## src/rtl/oflow_match_search.sv

```systemverilog
// oflow_match_search
// Nearest-neighbour search of the current object against a small table of
// objects from the previous frame. The score is the L1 distance over centre of
// mass and size. One table entry is evaluated per cycle, and the lowest score
// wins. A tie keeps the lowest index.
module oflow_match_search #(
    parameter int unsigned THRESHOLD = 200
) (
    input  logic        clk,
    input  logic        reset_N,
    input  logic        prev_wr_en,
    input  logic [2:0]  prev_wr_addr,
    input  logic [21:0] prev_cm_concate,
    input  logic [10:0] prev_width,
    input  logic [10:0] prev_height,
    input  logic [3:0]  prev_count,
    input  logic        start,
    input  logic [21:0] cm_concate,
    input  logic [10:0] width,
    input  logic [10:0] height,
    output logic        busy,
    output logic        done,
    output logic [2:0]  best_idx,
    output logic [12:0] best_score,
    output logic        match_valid
);

    localparam logic [1:0] S_IDLE = 2'd0;
    localparam logic [1:0] S_SCAN = 2'd1;
    localparam logic [1:0] S_DONE = 2'd2;

    localparam int unsigned ENTRIES   = 8;
    localparam logic [12:0] SCORE_MAX = 13'd8191;

    // Absolute difference of two unsigned 11-bit values. It never wraps.
    function automatic logic [10:0] abs_diff(input logic [10:0] a, input logic [10:0] b);
        return (a >= b) ? (a - b) : (b - a);
    endfunction

    // Previous-frame object table
    logic [10:0] tab_cx [ENTRIES];
    logic [10:0] tab_cy [ENTRIES];
    logic [10:0] tab_w  [ENTRIES];
    logic [10:0] tab_h  [ENTRIES];

    // Search state
    logic [1:0]  state;
    logic [10:0] cur_cx, cur_cy, cur_w, cur_h;
    logic [3:0]  scan_cnt;
    logic [2:0]  scan_idx;
    logic [12:0] run_min;
    logic [2:0]  run_idx;

    // Combinational scoring of the entry under scan
    logic [10:0] d_cx, d_cy, d_w, d_h;
    logic [12:0] score;
    logic [12:0] next_min;
    logic [2:0]  next_idx;
    logic        last_entry;
    logic [3:0]  count_clamped;

    assign count_clamped = (prev_count > 4'd8) ? 4'd8 : prev_count;
    assign last_entry    = ({1'b0, scan_idx} == (scan_cnt - 4'd1));

    assign d_cx  = abs_diff(cur_cx, tab_cx[scan_idx]);
    assign d_cy  = abs_diff(cur_cy, tab_cy[scan_idx]);
    assign d_w   = abs_diff(cur_w,  tab_w[scan_idx]);
    assign d_h   = abs_diff(cur_h,  tab_h[scan_idx]);
    // Four 11-bit terms need at most 13 bits (4 * 2047 = 8188), so the sum cannot overflow.
    assign score = {2'b00, d_cx} + {2'b00, d_cy} + {2'b00, d_w} + {2'b00, d_h};

    // Candidate minimum, updated only on a strictly smaller score so a tie keeps the lower index
    always_comb begin
        // NOTE: every always_comb output gets a default first so no path can leave it unassigned and infer a latch.
        next_min = run_min;
        next_idx = run_idx;
        if (score < run_min) begin
            next_min = score;
            next_idx = scan_idx;
        end
    end

    // Table writes, accepted only while idle
    always_ff @(posedge clk) begin
        if (reset_N) begin
            // NOTE: this table is small and has to read as zero after reset, so it is built from flops rather than RAM. Larger memories are normally left unreset.
            for (int i = 0; i < ENTRIES; i++) begin
                tab_cx[i] <= '0;
                tab_cy[i] <= '0;
                tab_w[i]  <= '0;
                tab_h[i]  <= '0;
            end
        end else if (prev_wr_en && (state == S_IDLE)) begin
            tab_cx[prev_wr_addr] <= prev_cm_concate[21:11];
            tab_cy[prev_wr_addr] <= prev_cm_concate[10:0];
            tab_w[prev_wr_addr]  <= prev_width;
            tab_h[prev_wr_addr]  <= prev_height;
        end
    end

    // Search FSM: latch the request, scan the entries, publish the registered result
    always_ff @(posedge clk) begin
        if (reset_N) begin
            // NOTE: sequential state uses non-blocking assignments, so every flop samples pre-edge values.
            state       <= S_IDLE;
            cur_cx      <= '0;
            cur_cy      <= '0;
            cur_w       <= '0;
            cur_h       <= '0;
            scan_cnt    <= '0;
            scan_idx    <= '0;
            run_min     <= SCORE_MAX;
            run_idx     <= '0;
            best_idx    <= '0;
            best_score  <= '0;
            match_valid <= 1'b0;
        end else begin
            case (state)
                S_IDLE: begin
                    if (start) begin
                        cur_cx   <= cm_concate[21:11];
                        cur_cy   <= cm_concate[10:0];
                        cur_w    <= width;
                        cur_h    <= height;
                        scan_cnt <= count_clamped;
                        scan_idx <= '0;
                        run_min  <= SCORE_MAX;
                        run_idx  <= '0;
                        if (count_clamped == 4'd0) begin
                            // An empty table goes straight to the result with the "no match" values.
                            state       <= S_DONE;
                            best_idx    <= '0;
                            best_score  <= SCORE_MAX;
                            match_valid <= 1'b0;
                        end else begin
                            state <= S_SCAN;
                        end
                    end
                end
                S_SCAN: begin
                    run_min  <= next_min;
                    run_idx  <= next_idx;
                    scan_idx <= scan_idx + 3'd1;
                    if (last_entry) begin
                        // The last entry is folded into the result directly, so done comes without an extra cycle.
                        state       <= S_DONE;
                        best_idx    <= next_idx;
                        best_score  <= next_min;
                        match_valid <= (32'(next_min) <= THRESHOLD);
                    end
                end
                S_DONE: begin
                    state <= S_IDLE;
                end
                default: begin
                    state <= S_IDLE;
                end
            endcase
        end
    end

    assign done = (state == S_DONE);
    assign busy = (state != S_IDLE);

endmodule

```

## config.mk

```make
export PLATFORM = ihp-sg13g2
export DESIGN_NAME = oflow_match_search
export DESIGN_NICKNAME = d
export VERILOG_FILES = /design/src/rtl/oflow_match_search.sv
export SDC_FILE = /design/constraint.sdc
export NUM_CORES = 1
export LEC_CHECK = 0
export BUFFER_PORTS_ARGS = -buffer_cell sg13g2_buf_2
export CAP_MARGIN = 25
export CORE_AREA = 20 20 342 345
export CTS_CLUSTER_DIAMETER = 30
export DETAILED_ROUTE_END_ITERATION = 8
export DIE_AREA = 0 0 362 365
export PLACE_DENSITY = 0.8
export SYNTH_ARGS = -nofsm -noshare
export SYNTH_HDL_FRONTEND = slang
export SYNTH_SLANG_ARGS = --single-unit
```

## constraint.sdc

```tcl
create_clock -name clk -period 15.9 [get_ports clk]
set_clock_uncertainty 0.2 [all_clocks]
set_input_delay 0 -clock clk [delete_from_list [all_inputs] [get_ports clk]]
set_output_delay 0 -clock clk [all_outputs]
set_load 0.02 [all_outputs]
```

### Word-level counts from Yosys, hierarchy flattened

Memories as Yosys holds them, arrays and structs flattened. A register that Yosys moved wholly into a read port is not among the register bits.
Cells that the tools add are included.

* add/sub/neg operators: 13
* equality and inequality tests: 6
* div/mod/pow operators: 0
* bitwise operators: 0
* shift-type cells: 0
* reduce and logical (&&, ||, !) cells: 13
* magnitude comparators: 7
* multiply operators: 0
* mux-type cells: 53

Operators with widths (number)
* $mux W11: 8
* $sub A11 B11 Y11: 8
* $mux W13: 5
* $pmux W13 S2: 2
* $mux W3: 17
* $ge A11 B11 Y1: 4
* $reduce_or A11 Y1: 4
* $pmux W3 S2: 3
* $add A12 B11 Y13: 1
* $add A13 B11 Y13: 1
* $le A13 B8 Y1 const B: 1
* $lt A13 B13 Y1: 1
* $add A11 B11 Y12: 1
* $mux W1: 12
* $mux W2: 3
* $reduce_and A2 Y1: 3
* $eq A3 B4 Y1: 1
* $gt A4 B4 Y1 const B: 1
* $logic_not A4 Y1: 1
* $mux W4: 1
* $ne A2 B2 Y1 const B: 2
* $pmux W2 S2: 1
* $reduce_and A4 Y1: 1
* $reduce_bool A2 Y1: 2
* 8 further kinds: 8

* ROM bits: 0
* word-level logic and storage cells: 108
* memories: 4
* input port bits: 99
* RAM bits: 352
* latch bits: 0
* flip-flop bits (word level): 86

Memories
* tab_cx: words 8, bits a word 11, rd ports 1, clocked after Yosys merged registers in 1, wr ports 8, RTL line 41 `logic [10:0] tab_cx [ENTRIES];`
* tab_cy: words 8, bits a word 11, rd ports 1, clocked after Yosys merged registers in 1, wr ports 8, RTL line 42 `logic [10:0] tab_cy [ENTRIES];`
* tab_h: words 8, bits a word 11, rd ports 1, clocked after Yosys merged registers in 1, wr ports 8, RTL line 44 `logic [10:0] tab_h [ENTRIES];`
* tab_w: words 8, bits a word 11, rd ports 1, clocked after Yosys merged registers in 1, wr ports 8, RTL line 43 `logic [10:0] tab_w [ENTRIES];`

### Depth between registers and ports, before layout

Gate-level depths: netlist of the first run.

* depth after elaboration: 10
* depth in mapped cells: 42
* gate-level depth less buffers: 25

### Least setup slack after synthesis of the first run

No wires, ideal clock.

* path kind: reg2reg
* from: register with a tool-made name
* to: register best_score[6]
* required time: 15.562 ns
* cell stages (with the launch flop): 39
* buffers on the path: 13
* library setup time: 0.138 ns
* slack: 10.833 ns
* arrival time: 4.729 ns
* clock period less this slack: 5.067 ns
* path through: dfrbpq_1 > buf_16 > buf_16 > mux4_1 > mux2_2 > buf_8 > xnor2_1 > nand2_2 > or4_1 > buf_4 > a21o_1 > buf_4 > a221oi_1 > xnor2_1 > a21oi_1 > or3_1 > buf_4 > or4_1 > (+3 left out) > or4_1 > buf_4 > a21o_2 > buf_8 > a22oi_1 > or3_1 > buf_4 > or2_1 > nand4_1 > nor4_1 > nand3_1 > nand4_1 > buf_2 > nand2_2 > buf_8 > buf_16 > mux2_1 > a221oi_1

RTL lines
* end signal, assigned: RTL line 148 `best_score <= next_min;`
* end, declared: RTL line 24 `output logic [12:0] best_score,`

==> key figures, run 1 <==
Status
  • Outcome: complete, but fails checks
  • Failing checks: max-fanout violations

Logic synthesis
  • Post-synthesis sequential element count: 441
  • Post-synth cell types: 40
  • Yosys warns: 1
  • Register area share after synthesis: 40.6%
  • Most used DFF post-synth: dfrbpq_1
  • Mapped Area: 53300 um2
  • Syn avg cell area: 14.7 um2
  • Cells after Synth: 3631

Final layout
  • Most frequent cells in the layout: nand2_1, o21ai_1, dfrbpq_1, tiehi, buf_1
  • Final net count: 4545
  • Antenna Cells: 0
  • Most common cell after layout, fill and taps aside: nand2_1
  • Fin area: 68300 um2
  • Layout area overhead: 28.3%
  • Ratio of cells with drive above 1 in the final layout: 8.17%

Global route
  • Grt total ovfl: 0
  • Largest net degree at the start of global routing: 17
  • Initial antenna violation count: 0
  • First-pass GRT wire length: 184 mm
  • Total global routing track utilization: 11.5%
  • Vias in the first global route: 27200

Clock tree
  • Clock Tree Buf Depth: 4
  • Hold buffer count at cts: 242
  • Num CTS Buffers: 175
  • Post-CTS setup buffer count: 0
  • CTS tree: built
  • Worst-path clk slew: 0.02 ns
  • CTS root buf: buf_16
  • Worst-Skew Late Latency: 0.40 ns
  • H-tree depth: 5
  • # resized after CTS: 0
  • CTS Sinks: 441

Flow run
  • Max-cap violations: 0

Floorplanning
  • Initial core utilization: 51.6%
  • Core area: 103000 um2
  • DIE HEIGHT: 365 um
  • Ports: 118
  • Die width: 362 um
  • Tap Count: 0
  • Row count: 85
  • Die Area: 132000 um2

Routing
  • Metal3 WL: 51.6 mm
  • Metal4 wire length: 5.85 mm
  • DRT Metal2 WL: 61.2 mm
  • Initial DRC count: 1608
  • DR DRC count: 0
  • Routed length per instance: 26.2 um
  • Routed WL: 119 mm
  • Via Count: 27700
  • Vias per inst: 6.11
  • Remaining antenna violation count after routing: 0
  • First-pass DRT Iterations: 5

STA
  • Setup violators final: 0
  • Minimum clock period: 7.99 ns
  • Post-route setup TNS: 0 ns
  • RSZ-0062 raised after global routing: false
  • Slew at the pin closest to its max-slew limit: 0.784 ns
  • Slew HR: 68.7%
  • Final Hold Viols: 0
  • Slew Limit Fails: 0
  • Max-fanout violation count: 1
  • Min Hold Slack: 0.0547 ns
  • Max Freq: 0.125 GHz
  • Period utilisation layout: 50.2%

Setup path
  • Crit path capture type: register
  • CP Data Required Time: 15.95 ns
  • Crit path DAT: 8.04 ns
  • Critical path fanouts, max: 8
  • Slowest cell delay on critical path: 0.38 ns
  • CP dominant cell by count: buf_1
  • Crit path launch type: register
  • Slowest stage cell, crit path: buf_1
  • Setup CP Type: reg -> reg

Pwr
  • Peak supply drop: 5.34 mV
  • LEAKAGE: 2750 nW
  • Pwr/cell area: 72.6 nW/um2

Place
  • Placer Congestion: 0.516
  • DP Area: 55500 um2
  • Hpwl dp: 84.2 mm
  • IO Port Bufs: 117

Hold path
  • Worst min path class: in -> reg
-- routing by layer --
layer / up-vias / GRT usage [%] / part of all wire (%)
Metal1: 14000 / - / -
Metal2: 12700 / 28.9 / 52
Metal3: 933 / 18.1 / 43
Metal4: 8 / 0.312 / 4.9
Metal5: - / 0 / 0.10
-- through the flow --
step	util [%]	worst slack [ns]	power [mW]	cells
finish	66.1	7.91	4.96	4528
global route	66.1	7.38	5.14	4528
CTS	66.1	8.11	4.94	4526
detailed placement	53.7	8.14	2.63	4025
global placement	53.7	8.37	2.61	4025
floorplan	-	10.83	2.50	4071
-- registers in the layout, summed over array words and instances, names as in the netlist, 13 cells and up, named ones only --
name / count
tab_cx: 88
tab_cy: 88
tab_h: 88
tab_w: 88
best_score: 13
run_min: 13
-- cell usage after synthesis (13+ instances only) --
master      n  area share (%)
buf_1     332             4.5
xor2_1     25            0.68
a221oi_1   64             1.7
nand4_1    26            0.53
o21ai_1   471             8.0
a21o_1     56             1.3
nand2_1   935              13
nor3_1     60             1.0
mux4_1     76             5.4
xnor2_1    78             2.1
nand3_1    70             1.2
nor2b_1    24            0.41
mux2_1     96             3.3
nor4_1     35            0.72
a21oi_2    13            0.35
buf_2      47            0.80
inv_1     106             1.1
or2_1      43            0.73
a21oi_1   154             2.6
buf_4      13            0.35
nor2_1    158             2.2
and4_1     14            0.38
buf_8      27             1.2
or4_1      18            0.49
dfrbpq_1  441              41
nand2b_1   49            0.83
a22oi_1    46            0.94
or3_1      26            0.62
nand3b_1   20            0.48
and2_1     54            0.92
and3_1     31            0.74
-- power by group --
part,internal [mW],switching (mW)
combinational,0.454,0.653
sequential,1.55,0.0239
clock,1.70,0.570
total,3.71,1.25
-- critical path, delay by kind of cell, from the launching register on --
family,cells,cell delay [ns]
simple gates,9,1.74
xor+xnor,4,0.81
mux,2,0.50
buf+inv,9,2.48
flops,1,0.30
compound gates,9,1.82
-- final timing paths --
kind | to | from | depth (start not counted) | slack (ns)
setup reg to reg | best_score[1]$_SDFFE_PP0P_ | register | 33 | 7.91
hold / removal | tab_w[7][0]$_SDFFCE_PN0P_ | prev_width[0] | 4 | 0.05
hold reg to reg | best_idx[0]$_SDFFE_PP0P_ | best_idx[0]$_SDFFE_PP0P_ | 2 | 0.09
setup / recovery | best_score[1]$_SDFFE_PP0P_ | register | 33 | 7.91
-- area by class of cell --
cell class	instances	area [um2]
Clock buffer	192	8400
Fill cell	4780	35000
Sequential cell	441	21600
Tie cell	441	3200
Multi-Input combinational cell	2658	27200
Clock inverter	67	441
Timing Repair Buffer	623	6950
Inverter	106	577
-- cells by family (layout without fill, tap and decap cells) --
family	count (synthesis)	count (layout)	share of synthesized area, %
multiplexers	174	174	8.78
other	1	441	0.0136
AND/OR/NAND/NOR	1576	1576	24.3
flip-flops	441	441	40.6
XOR/XNOR	103	103	2.81
AO/OA/AOI/OAI	805	805	15.0
buffers and inverters	531	988	8.47
(Power assumes the default switching activity.)
==> run 2, diff against run 1 <==
Settings changed: PLACE_DENSITY 0.8 to 0.83.
Clock period 15.9 ns to 7.2 ns, I/O delays scaled along.
==> key figures, run 2 (synthesized netlist as in run 1, its figures left out) <==
Floorplanning
  • Ports: 118
  • Row count: 85
  • Initial core utilization: 51.6%
  • Tap Count: 0
  • Die width: 362 um
  • Core area: 103000 um2
  • DIE HEIGHT: 365 um
  • Die Area: 132000 um2

Pwr
  • Power, Total: 11.1 mW
  • Pwr/cell area: 162 nW/um2
  • LEAKAGE: 2770 nW
  • Peak supply drop: 6.30 mV

Setup path
  • Crit path DAT: 6.72 ns
  • Cell depth of the worst setup path: 29
  • CP Capture Point: best_score[0]$_SDFFE_PP0P_
  • Delay-heaviest family, CP: simple AND/OR/NAND/NOR gates
  • Reg2Reg Depth: 29
  • R2R setup slack: 0.52 ns
  • Worst Path Buf+Inv: 5
  • CP Data Required Time: 7.24 ns
  • Crit path launch type: register
  • Slowest stage cell, crit path: nor4_1
  • Setup CP Type: reg -> reg
  • Slowest cell delay on critical path: 0.38 ns
  • RR Endpoint: best_score[0]$_SDFFE_PP0P_
  • CP dominant cell by count: buf_1
  • Crit path capture type: register
  • Critical path fanouts, max: 8

Routing
  • Routed WL: 132 mm
  • Initial DRC count: 2241
  • Via Count: 29200
  • DR DRC count: 0
  • First-pass DRT Iterations: 5
  • Routed length per instance: 29.2 um
  • Remaining antenna violation count after routing: 0
  • Vias per inst: 6.47

Flow run
  • Max-cap violations: 0

Final layout
  • Final net count: 4535
  • Antenna Cells: 0
  • Ratio of cells with drive above 1 in the final layout: 8.34%
  • Layout area overhead: 28.1%
  • Most common cell after layout, fill and taps aside: nand2_1
  • Final core area utilization: 66.1%
  • Fin area: 68300 um2
  • # fillers: 4693
  • Most frequent cells in the layout: nand2_1, o21ai_1, dfrbpq_1, tiehi, buf_1

STA
  • Slew at the pin closest to its max-slew limit: 0.525 ns
  • Max-fanout violation count: 1
  • RSZ-0062 raised after global routing: false
  • Max Freq: 0.150 GHz
  • Setup slack after layout: 0.516 ns
  • Post-route setup TNS: 0 ns
  • Slew HR: 79.1%
  • Final Hold Viols: 0
  • Slew Limit Fails: 0
  • Minimum clock period: 6.68 ns
  • Period utilisation layout: 92.8%
  • Setup violators final: 0

Clock tree
  • H-tree depth: 5
  • # resized after CTS: 0
  • Num CTS Buffers: 168
  • CTS root buf: buf_16
  • Clock Tree Buf Depth: 4
  • Worst-path clk slew: 0.02 ns
  • CTS Sinks: 441
  • CTS tree: built
  • Worst-Skew Late Latency: 0.39 ns

Global route
  • Largest net degree at the start of global routing: 17
  • Grt total ovfl: 0
  • First-pass GRT wire length: 202 mm
  • Initial antenna violation count: 0
  • Vias in the first global route: 28300
  • Total global routing track utilization: 12.8%

Status
  • Failing checks: max-fanout violations
  • Outcome: complete, but fails checks

Place
  • Pre-CTS setup slack: 0.726 ns
  • Placer Congestion: 0.510
  • Hpwl dp: 86.1 mm
  • IO Port Bufs: 117
  • DP Area: 55600 um2

Hold path
  • Worst min path class: in -> reg
-- run 2: changes by cell type in the layout (fill, tap and decap cells not counted), sizes merged --
cell and delta:
buf +16, dlygate4sd3 -14, inv -10
-- run 2: per-layer routing --
metal / wire [um] / track usage (%) / vias up
Metal1: - / - / 14000
Metal2: 66400 / 33.2 / 13700
Metal3: 54900 / 18.9 / 1520
Metal4: 10600 / 0.762 / 18
Metal5: 143 / 0 / -
-- run 2: where the power goes --
part / internal (mW) / switching (mW)
combinational: 1.00 / 1.46
clock: 3.81 / 1.32
sequential: 3.43 / 0.0546
total: 8.24 / 2.83
-- run 2: metrics by stage --
stage               std cells  hold WS [ns]
floorplan                4071       -0.0942
CTS                      4516     0.0000644
detailed placement       4036       -0.0237
global placement         4036       -0.0264
global route             4520      0.000220
finish                   4520        0.0515
-- run 2: cell type report --
class                      instances  area [um2]  area share, %
multi-input combinational       2658       27200           39.8
clock inverter                    57         374          0.548
sequential                       441       21600           31.7
tie                              441        3200           4.69
timing repair buffer             620        6820           9.99
clock buffer                     197        8520           12.5
inverter                         106         577          0.845
-- run 2: how the worst min path moves through the flow --
stage                         startpoint                endpoint  slack [ns]  depth (start not counted)
final                         height[10]  cur_h[10]$_SDFFE_PP0P_        0.05                          4
after CTS                 cm_concate[12]  cur_cx[1]$_SDFFE_PP0P_     0.00006                          4
after floorplan           cm_concate[11]  cur_cx[0]$_SDFFE_PP0P_       -0.09                          2
after detailed placement  cm_concate[13]  cur_cx[2]$_SDFFE_PP0P_       -0.02                          3
after global routing          height[10]  cur_h[10]$_SDFFE_PP0P_      0.0002                          4
after global placement    cm_concate[20]  cur_cx[9]$_SDFFE_PP0P_       -0.03                          3
-- run 2: worst register-to-register path: cells and delay by family, from the launching register on --
family	cells	stage delay (ns)
and+or+nand+nor	12	2.33
muxes	2	0.57
DFF	1	0.29
xor gates and xnor gates	3	0.58
AOI/OAI and AO/OA	7	1.47
buffers and inverters	5	1.11
-- run 2: what timing repair did --
| action | in CTS | in global routing |
|---|---|---|
| setup endpoints to repair | 0 | 0 |
| setup buffers | 0 | 0 |
| hold buffers | 226 | 4 |
| endpoints found under the hold margin | 428 | 6 |
==> run 3, diff against run 2 <==
Settings changed: PLACE_DENSITY 0.83 to 0.8.
Clock period 7.2 ns to 8.1 ns, I/O delays scaled along.
==> key figures, run 3 (synthesized netlist as in run 1, its figures left out) <==
Status
  • Outcome: complete, but fails checks
  • Failing checks: max-fanout violations

Global route
  • Grt total ovfl: 0
  • Initial antenna violation count: 0
  • First-pass GRT wire length: 191 mm
  • Vias in the first global route: 27600
  • Total global routing track utilization: 12.1%
  • Largest net degree at the start of global routing: 17

Clock tree
  • Num CTS Buffers: 174
  • H-tree depth: 5
  • Clock Tree Buf Depth: 4
  • CTS tree: built
  • CTS Sinks: 441
  • CTS root buf: buf_16
  • # resized after CTS: 0
  • Post-CTS setup buffer count: 0
  • Worst-Skew Late Latency: 0.41 ns
  • Worst-path clk slew: 0.02 ns
  • Hold buffer count at cts: 228

Floorplanning
  • Ports: 118
  • Initial core utilization: 51.6%
  • Row count: 85
  • Die width: 362 um
  • Core area: 103000 um2
  • Die Area: 132000 um2
  • Tap Count: 0
  • DIE HEIGHT: 365 um

Routing
  • First-pass DRT Iterations: 5
  • DR DRC count: 0
  • Vias per inst: 6.26
  • Routed WL: 125 mm
  • Initial DRC count: 2042
  • Routed length per instance: 27.6 um
  • Remaining antenna violation count after routing: 0
  • Via Count: 28300

STA
  • Post-route setup TNS: 0 ns
  • Slew Limit Fails: 0
  • Period utilisation layout: 87.5%
  • Max-fanout violation count: 1
  • Final Hold Viols: 0
  • RSZ-0062 raised after global routing: false
  • Slew HR: 66.9%
  • Max Freq: 0.141 GHz
  • Slew at the pin closest to its max-slew limit: 0.829 ns
  • Min Hold Slack: 0.0520 ns
  • Minimum clock period: 7.09 ns
  • Setup violators final: 0

Pwr
  • Pwr/cell area: 144 nW/um2
  • Sw frac: 25.3%
  • Comb power frac: 22.2%
  • Sw Pwr: 2.49 mW
  • Flop pwr share: 31.6%
  • Power, Total: 9.82 mW
  • Peak supply drop: 4.57 mV
  • LEAKAGE: 2760 nW
  • Clk pwr share: 46.2%
  • P_int: 7.33 mW

Flow run
  • Max-cap violations: 0

Final layout
  • # fillers: 4726
  • Ratio of cells with drive above 1 in the final layout: 8.38%
  • Most frequent cells in the layout: nand2_1, o21ai_1, dfrbpq_1, tiehi, buf_1
  • Antenna Cells: 0
  • Most common cell after layout, fill and taps aside: nand2_1
  • Final net count: 4530
  • Layout area overhead: 28.0%
  • Fin area: 68200 um2

Place
  • Placer Congestion: 0.511
  • DP Area: 55500 um2
  • IO Port Bufs: 117
  • Hpwl dp: 84.7 mm

Hold path
  • Min-Delay Startpoint: prev_cm_concate[21]
  • Hold Path Stages: 4
  • Hold Path End: tab_cx[0][10]$_SDFFCE_PN0P_
  • Worst min path class: in -> reg

Setup path
  • Setup CP Type: reg -> reg
  • Crit path launch type: register
  • Critical path fanouts, max: 8
  • RR Endpoint: best_score[6]$_SDFFE_PP0P_
  • Crit path DAT: 7.14 ns
  • CP dominant cell by count: a221oi_1
  • Slowest cell delay on critical path: 0.66 ns
  • CP Data Required Time: 8.15 ns
  • R2R setup slack: 1.01 ns
  • Reg2Reg Depth: 28
  • Crit path capture type: register
  • Slowest stage cell, crit path: nor4_1
[run 3: cell types whose count changed in the layout (fill, tap and decap cells not counted)]
cell | before | now
inv_1 | 138 | 134
inv_2 | 20 | 26
buf_4 | 1 | 0
buf_2 | 125 | 120
buf_1 | 264 | 258
inv_4 | 5 | 6
dlygate4sd3_1 | 230 | 231
[run 3: worst max-delay path, delay by kind of cell, from the launching register on]
| family | cells | cell delay (ns) |
|---|---|---|
| buffers and inverters | 3 | 0.78 |
| xor gates and xnor gates | 4 | 1.12 |
| AOI/OAI and AO/OA | 7 | 1.30 |
| muxes | 2 | 0.39 |
| DFF | 1 | 0.25 |
| and+or+nand+nor | 12 | 2.89 |
[run 3: power groups by stage]
stage / Clock, mW / Sequential, mW / Combinational [mW]
6_report: 4.54 / 3.10 / 2.18
2_1_floorplan: 0 / 3.09 / 1.81
3_3_place_gp: 0 / 3.12 / 2.01
4_1_cts: 4.53 / 3.10 / 2.13
3_5_place_dp: 0 / 3.12 / 2.05
5_1_grt: 4.66 / 3.11 / 2.40
[run 3: metrics by stage]
stage	instances	utilization, %	setup slack, ns
after floorplan	4071	-	3.03
after global placement	4024	53.7	1.54
after detailed placement	4024	53.7	1.28
after CTS	4509	66.0	1.26
after global routing	4512	66.0	0.595
final	4512	66.0	1.01
[run 3: final cells by class]
class / count / area (um2) / area share [%]
Clock buffer: 197 / 8520 / 12.5
Clock inverter: 60 / 406 / 0.596
Inverter: 106 / 577 / 0.846
Multi-Input combinational cell: 2658 / 27200 / 39.8
Sequential cell: 441 / 21600 / 31.7
Tie cell: 441 / 3200 / 4.69
Timing Repair Buffer: 609 / 6730 / 9.87
[run 3: routing by layer]
metal   wire length [um]  GRT usage [%]  vias to the layer above  share of wire (%)
Metal1                 -              -                    14000                  -
Metal2             65200           31.3                    13100                 52
Metal3             52000           18.0                     1156                 42
Metal4              7280          0.396                       13                5.8
Metal5                63              0                        -              0.051
[run 3: worst max-delay path by stage]
stage,startpoint,end,slack [ns],depth (start not counted)
after floorplan,register,best_score[6]$_SDFFE_PP0P_,3.03,38
after global placement,register,best_score[1]$_SDFFE_PP0P_,1.54,28
after detailed placement,register,best_score[2]$_SDFFE_PP0P_,1.28,28
after CTS,register,best_score[2]$_SDFFE_PP0P_,1.26,28
after global routing,register,best_score[6]$_SDFFE_PP0P_,0.60,28
final,register,best_score[6]$_SDFFE_PP0P_,1.01,28
